===== src/rtl/yin_pkg.sv =====
// Shared constants and FSM encoding for the YIN tau-sweep scheduler and its comparator.
// Defaults match a 2 kHz front end with a 20 ms maximum lag.
package yin_pkg;

   localparam int YIN_MAX_TAU     = 40;
   localparam int YIN_TAU_BITS    = 6;
   localparam int YIN_ACC_WIDTH   = 39;
   localparam int YIN_THRESH_BITS = 8;

   // 0x26 / 256 is roughly the classic YIN threshold of 0.15.
   localparam logic [YIN_THRESH_BITS-1:0] YIN_DEFAULT_THRESHOLD = 8'h26;

   typedef enum logic [2:0] {
      ST_IDLE = 3'd0,
      ST_ARM  = 3'd1,
      ST_RUN  = 3'd2,
      ST_EVAL = 3'd3,
      ST_DONE = 3'd4
   } yin_state_e;

endpackage


===== src/rtl/yin_cmnd_compare.sv =====
// Division-free cumulative-mean-normalised threshold test:
// below = ((d * tau) << THRESH_BITS) < threshold * sum_new, all unsigned, full width.
module yin_cmnd_compare
   import yin_pkg::*;
#(
   parameter int ACC_WIDTH   = YIN_ACC_WIDTH,
   parameter int TAU_BITS    = YIN_TAU_BITS,
   parameter int THRESH_BITS = YIN_THRESH_BITS
)(
   input  logic [ACC_WIDTH-1:0]          d,
   input  logic [TAU_BITS-1:0]           tau,
   input  logic [THRESH_BITS-1:0]        threshold,
   input  logic [ACC_WIDTH+TAU_BITS-1:0] sum_new,
   output logic                          below
);

   localparam int PW = ACC_WIDTH + TAU_BITS;
   localparam int FW = PW + THRESH_BITS;

   logic [PW-1:0] d_tau;
   logic [FW-1:0] lhs;
   logic [FW-1:0] rhs;

   assign d_tau = PW'(d) * PW'(tau);
   assign lhs   = {d_tau, {THRESH_BITS{1'b0}}};
   assign rhs   = FW'(threshold) * FW'(sum_new);
   assign below = (lhs < rhs);

endmodule


===== src/rtl/yin_tau_sweep_ctrl.sv =====
// Sweeps tau = 1..MAX_TAU through the difference engine, keeps the cumulative-mean sum and
// reports the first lag under threshold, or the lag of the raw minimum when none crosses.
module yin_tau_sweep_ctrl
   import yin_pkg::*;
#(
   parameter int MAX_TAU     = YIN_MAX_TAU,
   parameter int TAU_BITS    = YIN_TAU_BITS,
   parameter int ACC_WIDTH   = YIN_ACC_WIDTH,
   parameter int THRESH_BITS = YIN_THRESH_BITS
)(
   input  logic                   clk,
   input  logic                   reset,
   input  logic                   start,
   input  logic [THRESH_BITS-1:0] threshold,
   output logic                   busy,
   output logic                   done,
   output logic                   found,
   output logic [TAU_BITS-1:0]    tau_out,
   output logic [ACC_WIDTH-1:0]   d_out,
   output logic [TAU_BITS-1:0]    diff_tau,
   output logic                   diff_reset,
   input  logic                   diff_ready,
   input  logic [ACC_WIDTH-1:0]   diff_acc,
   output yin_state_e             fsm_state
);

   localparam int SW = ACC_WIDTH + TAU_BITS;
   localparam logic [TAU_BITS-1:0] LAST_TAU = TAU_BITS'(MAX_TAU);
   localparam logic [TAU_BITS-1:0] TAU_ONE  = TAU_BITS'(1);

   yin_state_e             state;
   logic                   arm_cnt;
   logic                   seen_low;
   logic [TAU_BITS-1:0]    tau;
   logic [THRESH_BITS-1:0] thr_q;
   logic [ACC_WIDTH-1:0]   d_q;
   logic [SW-1:0]          running_sum;
   logic [ACC_WIDTH-1:0]   min_d;
   logic [TAU_BITS-1:0]    min_tau;

   logic [SW-1:0]          sum_new;
   logic                   below;
   logic                   take_min;
   logic [ACC_WIDTH-1:0]   min_d_next;
   logic [TAU_BITS-1:0]    min_tau_next;

   assign sum_new      = running_sum + SW'(d_q);
   // Strict compare so the earliest lag keeps a tie.
   assign take_min     = (d_q < min_d);
   assign min_d_next   = take_min ? d_q : min_d;
   assign min_tau_next = take_min ? tau : min_tau;
   assign fsm_state    = state;

   yin_cmnd_compare #(
      .ACC_WIDTH  (ACC_WIDTH),
      .TAU_BITS   (TAU_BITS),
      .THRESH_BITS(THRESH_BITS)
   ) u_cmp (
      .d        (d_q),
      .tau      (tau),
      .threshold(thr_q),
      .sum_new  (sum_new),
      .below    (below)
   );

   always_ff @(posedge clk) begin
      if (reset) begin
         state       <= ST_IDLE;
         arm_cnt     <= 1'b0;
         seen_low    <= 1'b0;
         tau         <= '0;
         thr_q       <= '0;
         d_q         <= '0;
         running_sum <= '0;
         min_d       <= '1;
         min_tau     <= '0;
         busy        <= 1'b0;
         done        <= 1'b0;
         found       <= 1'b0;
         tau_out     <= '0;
         d_out       <= '0;
         diff_tau    <= '0;
         diff_reset  <= 1'b1;
      end else begin
         done <= 1'b0;
         case (state)
            ST_IDLE: begin
               diff_reset <= 1'b1;
               busy       <= 1'b0;
               if (start) begin
                  thr_q       <= threshold;
                  tau         <= TAU_ONE;
                  diff_tau    <= TAU_ONE;
                  running_sum <= '0;
                  min_d       <= '1;
                  min_tau     <= TAU_ONE;
                  found       <= 1'b0;
                  tau_out     <= '0;
                  d_out       <= '0;
                  arm_cnt     <= 1'b0;
                  busy        <= 1'b1;
                  state       <= ST_ARM;
               end
            end

            ST_ARM: begin
               // Engine reset is held for exactly two cycles per lag.
               diff_reset <= 1'b1;
               if (arm_cnt) begin
                  diff_reset <= 1'b0;
                  seen_low   <= 1'b0;
                  state      <= ST_RUN;
               end else begin
                  arm_cnt <= 1'b1;
               end
            end

            ST_RUN: begin
               // A ready left over from the previous lag must drop before it can count.
               if (!diff_ready) begin
                  seen_low <= 1'b1;
               end else if (seen_low) begin
                  d_q   <= diff_acc;
                  state <= ST_EVAL;
               end
            end

            ST_EVAL: begin
               running_sum <= sum_new;
               if (below) begin
                  found      <= 1'b1;
                  tau_out    <= tau;
                  d_out      <= d_q;
                  done       <= 1'b1;
                  diff_reset <= 1'b1;
                  state      <= ST_DONE;
               end else begin
                  min_d   <= min_d_next;
                  min_tau <= min_tau_next;
                  if (tau == LAST_TAU) begin
                     found      <= 1'b0;
                     tau_out    <= min_tau_next;
                     d_out      <= min_d_next;
                     done       <= 1'b1;
                     diff_reset <= 1'b1;
                     state      <= ST_DONE;
                  end else begin
                     tau        <= tau + TAU_ONE;
                     diff_tau   <= tau + TAU_ONE;
                     arm_cnt    <= 1'b0;
                     diff_reset <= 1'b1;
                     state      <= ST_ARM;
                  end
               end
            end

            ST_DONE: begin
               busy  <= 1'b0;
               state <= ST_IDLE;
            end

            default: begin
               state <= ST_IDLE;
            end
         endcase
      end
   end

endmodule


===== config.mk =====
export PLATFORM = asap7
export DESIGN_NAME = yin_tau_sweep_ctrl
export DESIGN_NICKNAME = d
export VERILOG_FILES = /design/src/rtl/yin_pkg.sv /design/src/rtl/yin_cmnd_compare.sv /design/src/rtl/yin_tau_sweep_ctrl.sv
export SDC_FILE = /design/constraint.sdc
export NUM_CORES = 2
export LEC_CHECK = 0
export ABC_AREA = 1
export BUFFER_PORTS_ARGS = -buffer_cell BUFx2_ASAP7_75t_R
export CORE_MARGIN = 1.2
export CORE_UTILIZATION = 40
export CORNER = BC
export CTS_BUF_LIST = BUFx8_ASAP7_75t_R
export CTS_CLUSTER_DIAMETER = 15
export DETAILED_ROUTE_END_ITERATION = 12
export GPL_TIMING_DRIVEN = 0
export PLACE_DENSITY = 0.65
export SETUP_SLACK_MARGIN = 5.0
export SLEW_MARGIN = 20
export SYNTH_ARGS = -nofsm -noshare
export SYNTH_HDL_FRONTEND = slang
export SYNTH_SLANG_ARGS = --single-unit

===== constraint.sdc =====
# times in ps, capacitances in fF
create_clock -name clk -period 1790 [get_ports clk]
set_input_delay 268.5 -clock clk [delete_from_list [all_inputs] [get_ports clk]]
set_output_delay 268.5 -clock clk [all_outputs]
set_load 1 [all_outputs]

==> Yosys cells after proc, flatten, opt, wreduce, memory -nomap -nowiden <==
Cells that the tools add are included.
{ "totals": {"register_bits": 197, "latchBits": 0, "ram_bits": 0, "romBits": 0, "inputBits": 51, "n_memories": 0} }
{ "op_classes": {"addsub": 2, "mul": 2, "div": 0, "n_lt_le_gt_ge": 2, "n_eq_ne": 13, "shift": 0, "muxes": 44, "bitwise": 1, "n_reduce_logical": 17} }
{ "ops": {"columns": ["op", "count"], "rows": [
  ["two-way mux 39 bit", 6],
  ["case mux 39 bit (2 select lines)", 2],
  ["case mux 45 bit (2 select lines)", 1],
  ["less-than comparator 53 bit", 1],
  ["multiplier 8 x 45 -> 53 bit", 1],
  ["two-way mux 6 bit", 8],
  ["adder 45 x 39 -> 45 bit", 1],
  ["multiplier 39 x 6 -> 45 bit", 1],
  ["two-way mux 45 bit", 1],
  ["less-than comparator 39 bit", 1],
  ["case mux 6 bit (2 select lines)", 3],
  ["two-way mux 3 bit", 6],
  ["!= test 2 bit (second input constant)", 7],
  ["case mux 3 bit (4 select lines)", 1],
  ["AND reduction 3 bit", 4],
  ["AND reduction 4 bit", 3],
  ["two-way mux 1 bit", 11],
  ["case mux 1 bit (2 select lines)", 4],
  ["nonzero test 2 bit", 4],
  ["adder 6 x 1 -> 6 bit (second input constant)", 1],
  ["equality test 3 x 2 -> 1 bit (second input constant)", 2],
  ["equality test 6 bit (second input constant)", 1],
  ["AND reduction 2 bit", 2],
  ["OR reduction 2 bit", 2],
  ["other kinds (7)", 7]
]} }

==> Depth between registers and ports, before layout <==
{ "depth": {"depth_word": 5, "ltp_mapped": 50, "depth_no_buf": 47} }

==> Modules after synthesis <==
From an unflattened synthesis, not the netlist that was laid out.
{ "unflattened": {"cells_unflattened": 5289, "area_unflattened_um2": 564.844} }
{ "modules_own_cells": {"columns": ["mod", "instances", "cells_per_inst", "area_each_um2", "seq_area_each_um2"], "rows": [
  ["yin_cmnd_compare", 1, 3148, 316.226, 0.000],
  ["yin_tau_sweep_ctrl", 1, 2141, 248.618, 57.445]
]} }

==> Least setup slack after synthesis <==
Ideal clock, no wire load.
{ "synth_path": {"path_type": "flip-flop to flip-flop", "start": "register d_q[1]", "end": "register found", "arrival_ps": 975.7, "setup_slack_ps": 802.2, "path_stages_with_launch": 45, "cell_sequence": "DFFHQNx1 -> BUFx3 -> INVx2 -> FAx1 -> INVx1 -> AND3x1 -> AO21x1 -> AO21x1 -> AO21x1 -> AO21x1 -> AO21x1 -> AO21x1 -> AO21x1 -> AO21x1 -> AO21x1 -> AO21x1 -> AO21x1 -> AO21x1 -> (+9 left out) -> XOR2x2 -> AND2x2 -> AND2x2 -> AO21x1 -> AOI21x1 -> OAI21x1 -> AO21x1 -> XNOR2x2 -> XOR2x2 -> NAND2x1 -> NOR2x1 -> INVx1 -> NOR3x2 -> OAI21x1 -> AOI21x1 -> BUFx6f -> NAND2x1 -> AOI21x1"} }
{ "synth_between": {"elab_chain_len": 5} }
{ "synth_lines": {"columns": ["element", "line_no", "rtl"], "rows": [
  ["from (decl)", "yin_tau_sweep_ctrl.sv:36", "logic [ACC_WIDTH-1:0] d_q;"],
  ["from (signal assigned)", "yin_tau_sweep_ctrl.sv:123", "d_q <= diff_acc;"],
  ["adder 45 x 39 -> 45 bit", "yin_tau_sweep_ctrl.sv:47", "assign sum_new = running_sum + SW'(d_q);"],
  ["multiplier 8 x 45 -> 53 bit", "yin_cmnd_compare.sv:26", "assign rhs = FW'(threshold) * FW'(sum_new);"],
  ["less-than comparator 53 bit *", "yin_cmnd_compare.sv:27", "assign below = (lhs < rhs);"],
  ["!= test 3 bit (no source line) / two-way mux 1 bit (equally long branches)", null, null],
  ["AND reduction 3 bit (no source line) / case mux 1 bit (2 select lines) (equally long branches)", null, null],
  ["to (signal assigned)", "yin_tau_sweep_ctrl.sv:79", "found <= 1'b0;"],
  ["to (signal assigned)", "yin_tau_sweep_ctrl.sv:97", "found <= 1'b0;"],
  ["to (signal assigned)", "yin_tau_sweep_ctrl.sv:131", "found <= 1'b1;"],
  ["to (decl)", "yin_tau_sweep_ctrl.sv:17", "output logic found,"]
]} }
Every way passes the cells marked *; elsewhere a longest branch is shown, timed or not.
A chain may end at the register's enable or synchronous reset.

==> Final worst setup path <==
{ "layout_path": {"start": "register d_q[1]", "end": "register d_out[30]"} }
{ "layout_between": {"elab_chain_len": 5} }
{ "layout_lines": {"columns": ["element", "line_no", "rtl"], "rows": [
  ["adder 45 x 39 -> 45 bit / less-than comparator 39 bit (equally long branches)", "yin_tau_sweep_ctrl.sv:47, yin_tau_sweep_ctrl.sv:49", null],
  ["multiplier 8 x 45 -> 53 bit / two-way mux 39 bit (equally long branches)", "yin_cmnd_compare.sv:26, yin_tau_sweep_ctrl.sv:50", null],
  ["less-than comparator 53 bit / two-way mux 39 bit (equally long branches)", "yin_cmnd_compare.sv:27, yin_tau_sweep_ctrl.sv:140", null],
  ["!= test 3 bit (no source line) / two-way mux 39 bit (equally long branches)", null, null],
  ["AND reduction 3 bit (no source line) / case mux 39 bit (2 select lines) (equally long branches)", null, null],
  ["to (signal assigned)", "yin_tau_sweep_ctrl.sv:133", "d_out <= d_q;"],
  ["to (signal assigned)", "yin_tau_sweep_ctrl.sv:143", "d_out <= min_d_next;"],
  ["to (decl)", "yin_tau_sweep_ctrl.sv:19", "output logic [ACC_WIDTH-1:0] d_out,"]
]} }
Several ways; a longest one is shown, not always the timed one. The select of a mux whose other input is x is not followed.

==> results.py <==
metrics = {
    "yosys": {
        "synth_compound_area_share_pct": 20.1,
        "netlist_area_um2": 497,
        "ys_seq_area_share_pct": 11.6,
        "synthTopCellsByCount": "1030 x INVx1, 633 x NOR2x1, 408 x FAx1, 365 x AND2x2, 353 x NAND2x1",
        "syn-mean-instance-area_um2": 0.106,
        "synth_simple_gate_area_share_pct": 29.6,
        "ys_warn_count": 1,
        "synthTopCellsByArea": "FAx1 17%, DFFHQNx1 12%, NOR2x1 11%, INVx1 9.1%, XOR2x2 7.3%",
        "syn_nets": 5142,
        "synth_comb_area_leader": "simple AND/OR/NAND/NOR gates",
        "synth-seq-cells": 197,
        "synth_top_cell_area_share_pct": 16.7,
        "synth-main-ff-cell": "DFFHQNx1",
        "synthAdderAreaFrac_pct": 17.3,
        "yosysTopAreaCell": "FAx1",
        "netlist_instances": 4683,
        "async_flop_share_pct": 0,
        "post_synth_num_cell_types": 41,
        "synth_most_common_cell": "INVx1",
        "synthXorXnorAreaFrac_pct": 8.90,
    },
    "drt": {
        "vias": 37300,
        "dr_wl_m4_mm": 1.57,
        "vias_per_cell": 7.24,
        "routed_wl_mm": 12.3,
        "dr_wl_m3_mm": 6.04,
        "first_pass_iters": 6,
        "top_layer_used": "M7",
        "postRouteAntennaNets": 0,
        "wl_per_cell_um": 2.38,
        "drtIter0Drc": 739,
        "m2Wirelength_mm": 4.28,
        "post-route-drc-count": 0,
    },
    "timing": {
        "tns_ps": 0,
        "worstMarginPinSlew_ps": 99.7,
        "rsz0062_at_grt": "false",
        "slew_viol_final": 0,
        "finalCritPeriodShare_pct": 62.1,
        "clock_skew_ps": 7.52,
        "finalSetupViolCount": 0,
        "finalHoldViolations": 0,
        "period_minus_slack_ps": 1111,
        "max_freq_mhz": 900,
        "slew_headroom_pct": 68.9,
    },
    "layout": {
        "antenna_cells": 0,
        "num-nets-final": 5268,
        "finalInstanceArea_um2": 520,
        "drive_above_1_share_pct": 24.2,
        "fin_util_pct": 42.1,
        "fill_cells": 6536,
        "syn_to_final_growth_pct": 4.57,
    },
    "clock_tree": {
        "cts_hold_buffers": 0,
        "clk_latency_ps": 58,
        "clk_transition_reported_paths_ps": 17,
        "cts_max_level": 4,
        "cts_setup_buffers": 0,
        "cts_resized": 0,
        "cts_tree": "done",
        "cts.sinks": 197,
        "numCtsBuffers": 17,
        "clockBufferDepth": 2,
        "cts-root-buf": "BUFx8",
    },
    "pwr": {
        "power_density_nw_per_um2": 1910,
        "peakVddDrop_mv": 1.78,
        "leakage_nw": 372,
    },
    "floorplan": {
        "fp.dieW_um": 37.7,
        "io_pins": 109,
        "start_util_pct": 40.2,
        "die_y_um": 37.7,
        "core_area_um2": 1240,
        "num_rows": 130,
        "dieArea_um2": 1420,
    },
    "setup_path": {
        "arrival_ps": 1166,
        "path_common_cell": "AO21x1",
        "path_max_fanout": 10,
        "max_stage_delay_ps": 51,
        "crit_type": "flip-flop to flip-flop",
        "cp-start-kind": "flip-flop",
        "critPathRequiredTime_ps": 1845,
        "end_kind": "flip-flop",
        "timing.critical_path.slowest_stage_cell": "FAx1",
    },
    "global_route": {
        "grt_max_degree": 20,
        "grt_pass1_vias": 34700,
        "grt_pass1_wl_mm": 18.8,
        "grt_overflow_total": 0,
        "grt_usage_pct": 10.4,
    },
    "job": {
        "cap_violations": 0,
    },
    "run_status": {
        "status": "complete, no violations",
    },
    "hold_path": {
        "min_path_type": "flip-flop to flip-flop",
    },
    "place": {
        "numPortBuffers": 107,
        "dp_hpwl_mm": 10.8,
        "placed_cell_area_um2": 515,
        "place_congestion": 0.618,
    },
}
==> registers in the layout (all words and copies together) (netlist names), 3 cells and up <==
name,cells
running_sum,45
d_out,39
d_q,39
min_d,39
thr_q,8
min_tau,6
tau,6
tau_out,6
fsm_state,3
==> per-stage QoR <==
stage / hold WS, ps / power, mW / std cells / setup WS, ps
after floorplan: 36.9 / 0.761 / 4683 / 802
after global placement: 37.7 / 0.869 / 5116 / 670
after detailed placement: 38.1 / 0.872 / 5116 / 670
after CTS: 38.4 / 0.996 / 5148 / 675
after global routing: 38.9 / 1.03 / 5148 / 634
final: 38.2 / 0.992 / 5148 / 679
==> worst max-delay path, delay by kind of cell, from the launching register on <==
family / cells / cell delay (ps)
compound gates: 18 / 425
fa+ha+maj: 5 / 188
buf+inv: 8 / 157
simple gates: 9 / 148
xor+xnor: 4 / 127
flops: 1 / 37
==> cell type report <==
type	instances	area, µm²	area share, %
multi-input cells	3227	377	72.6
flip-flops and latches	197	57.4	11.0
inverters	1033	45.2	8.70
plain buffers	226	17.1	3.29
well taps	326	9.51	1.83
repair buffers	107	7.80	1.50
clock buffers	18	3.15	0.606
clock inverters	14	2.27	0.437
==> final timing paths <==
path,from,cells past startpoint,endpoint,slack [ps]
min,min_tau[2]$_SDFFE_PP0P_,1,min_tau[2]$_SDFFE_PP0P_,38
max,d_q[1]$_SDFFE_PP0P_,44,d_out[30]$_SDFFE_PP0P_,679
max reg2reg,d_q[1]$_SDFFE_PP0P_,44,d_out[30]$_SDFFE_PP0P_,679
min reg2reg,min_tau[2]$_SDFFE_PP0P_,1,min_tau[2]$_SDFFE_PP0P_,38
==> layer usage <==
layer / up-vias / track usage [%]
M4: 259 / 3.42
M1: 13700 / -
M3: 2271 / 21.5
M5: 12 / 2.14
M7: - / 0.0350
M2: 21000 / 23.5
M6: 4 / 0.00433
==> where the power goes <==
part | leakage, nW | internal [mW] | switching (mW) | total (mW)
Sequential | 31.0 | 0.225 | 0.0202 | 0.246
Clock | 4.15 | 0.0532 | 0.0749 | 0.128
Combinational | 337 | 0.189 | 0.429 | 0.619
==> kinds of logic after synthesis <==
kind of cell	count (synthesis)
AOI/OAI and AO/OA	928
DFF	197
and+or+nand+nor	1595
xor gates and xnor gates	276
adders and majority gates	428
buffers and inverters	1259
==> cell usage in the layout, fill, tap and decap left out, drive strengths merged, types with 4 or more instances in the layout <==
master  netlist  layout
NAND2       359     359
OA21         51      51
OR3           7       7
BUF         226     351
AND3         87      87
AOI21       223     223
OR2          17      17
DFFHQN      197     197
NOR2        641     641
AO22         11      11
AND2        365     365
XOR2        227     227
OA211        50      50
AO21        298     298
INV        1033    1044
OR5          41      41
FA          408     408
MAJ          20      20
NAND3        60      60
AO221        16      16
AO32         49      49
AOI22         4       4
XNOR2        49      49
NOR3         12      12
OAI21       217     217
No activity file was read; power rests on OpenSTA's default activity.
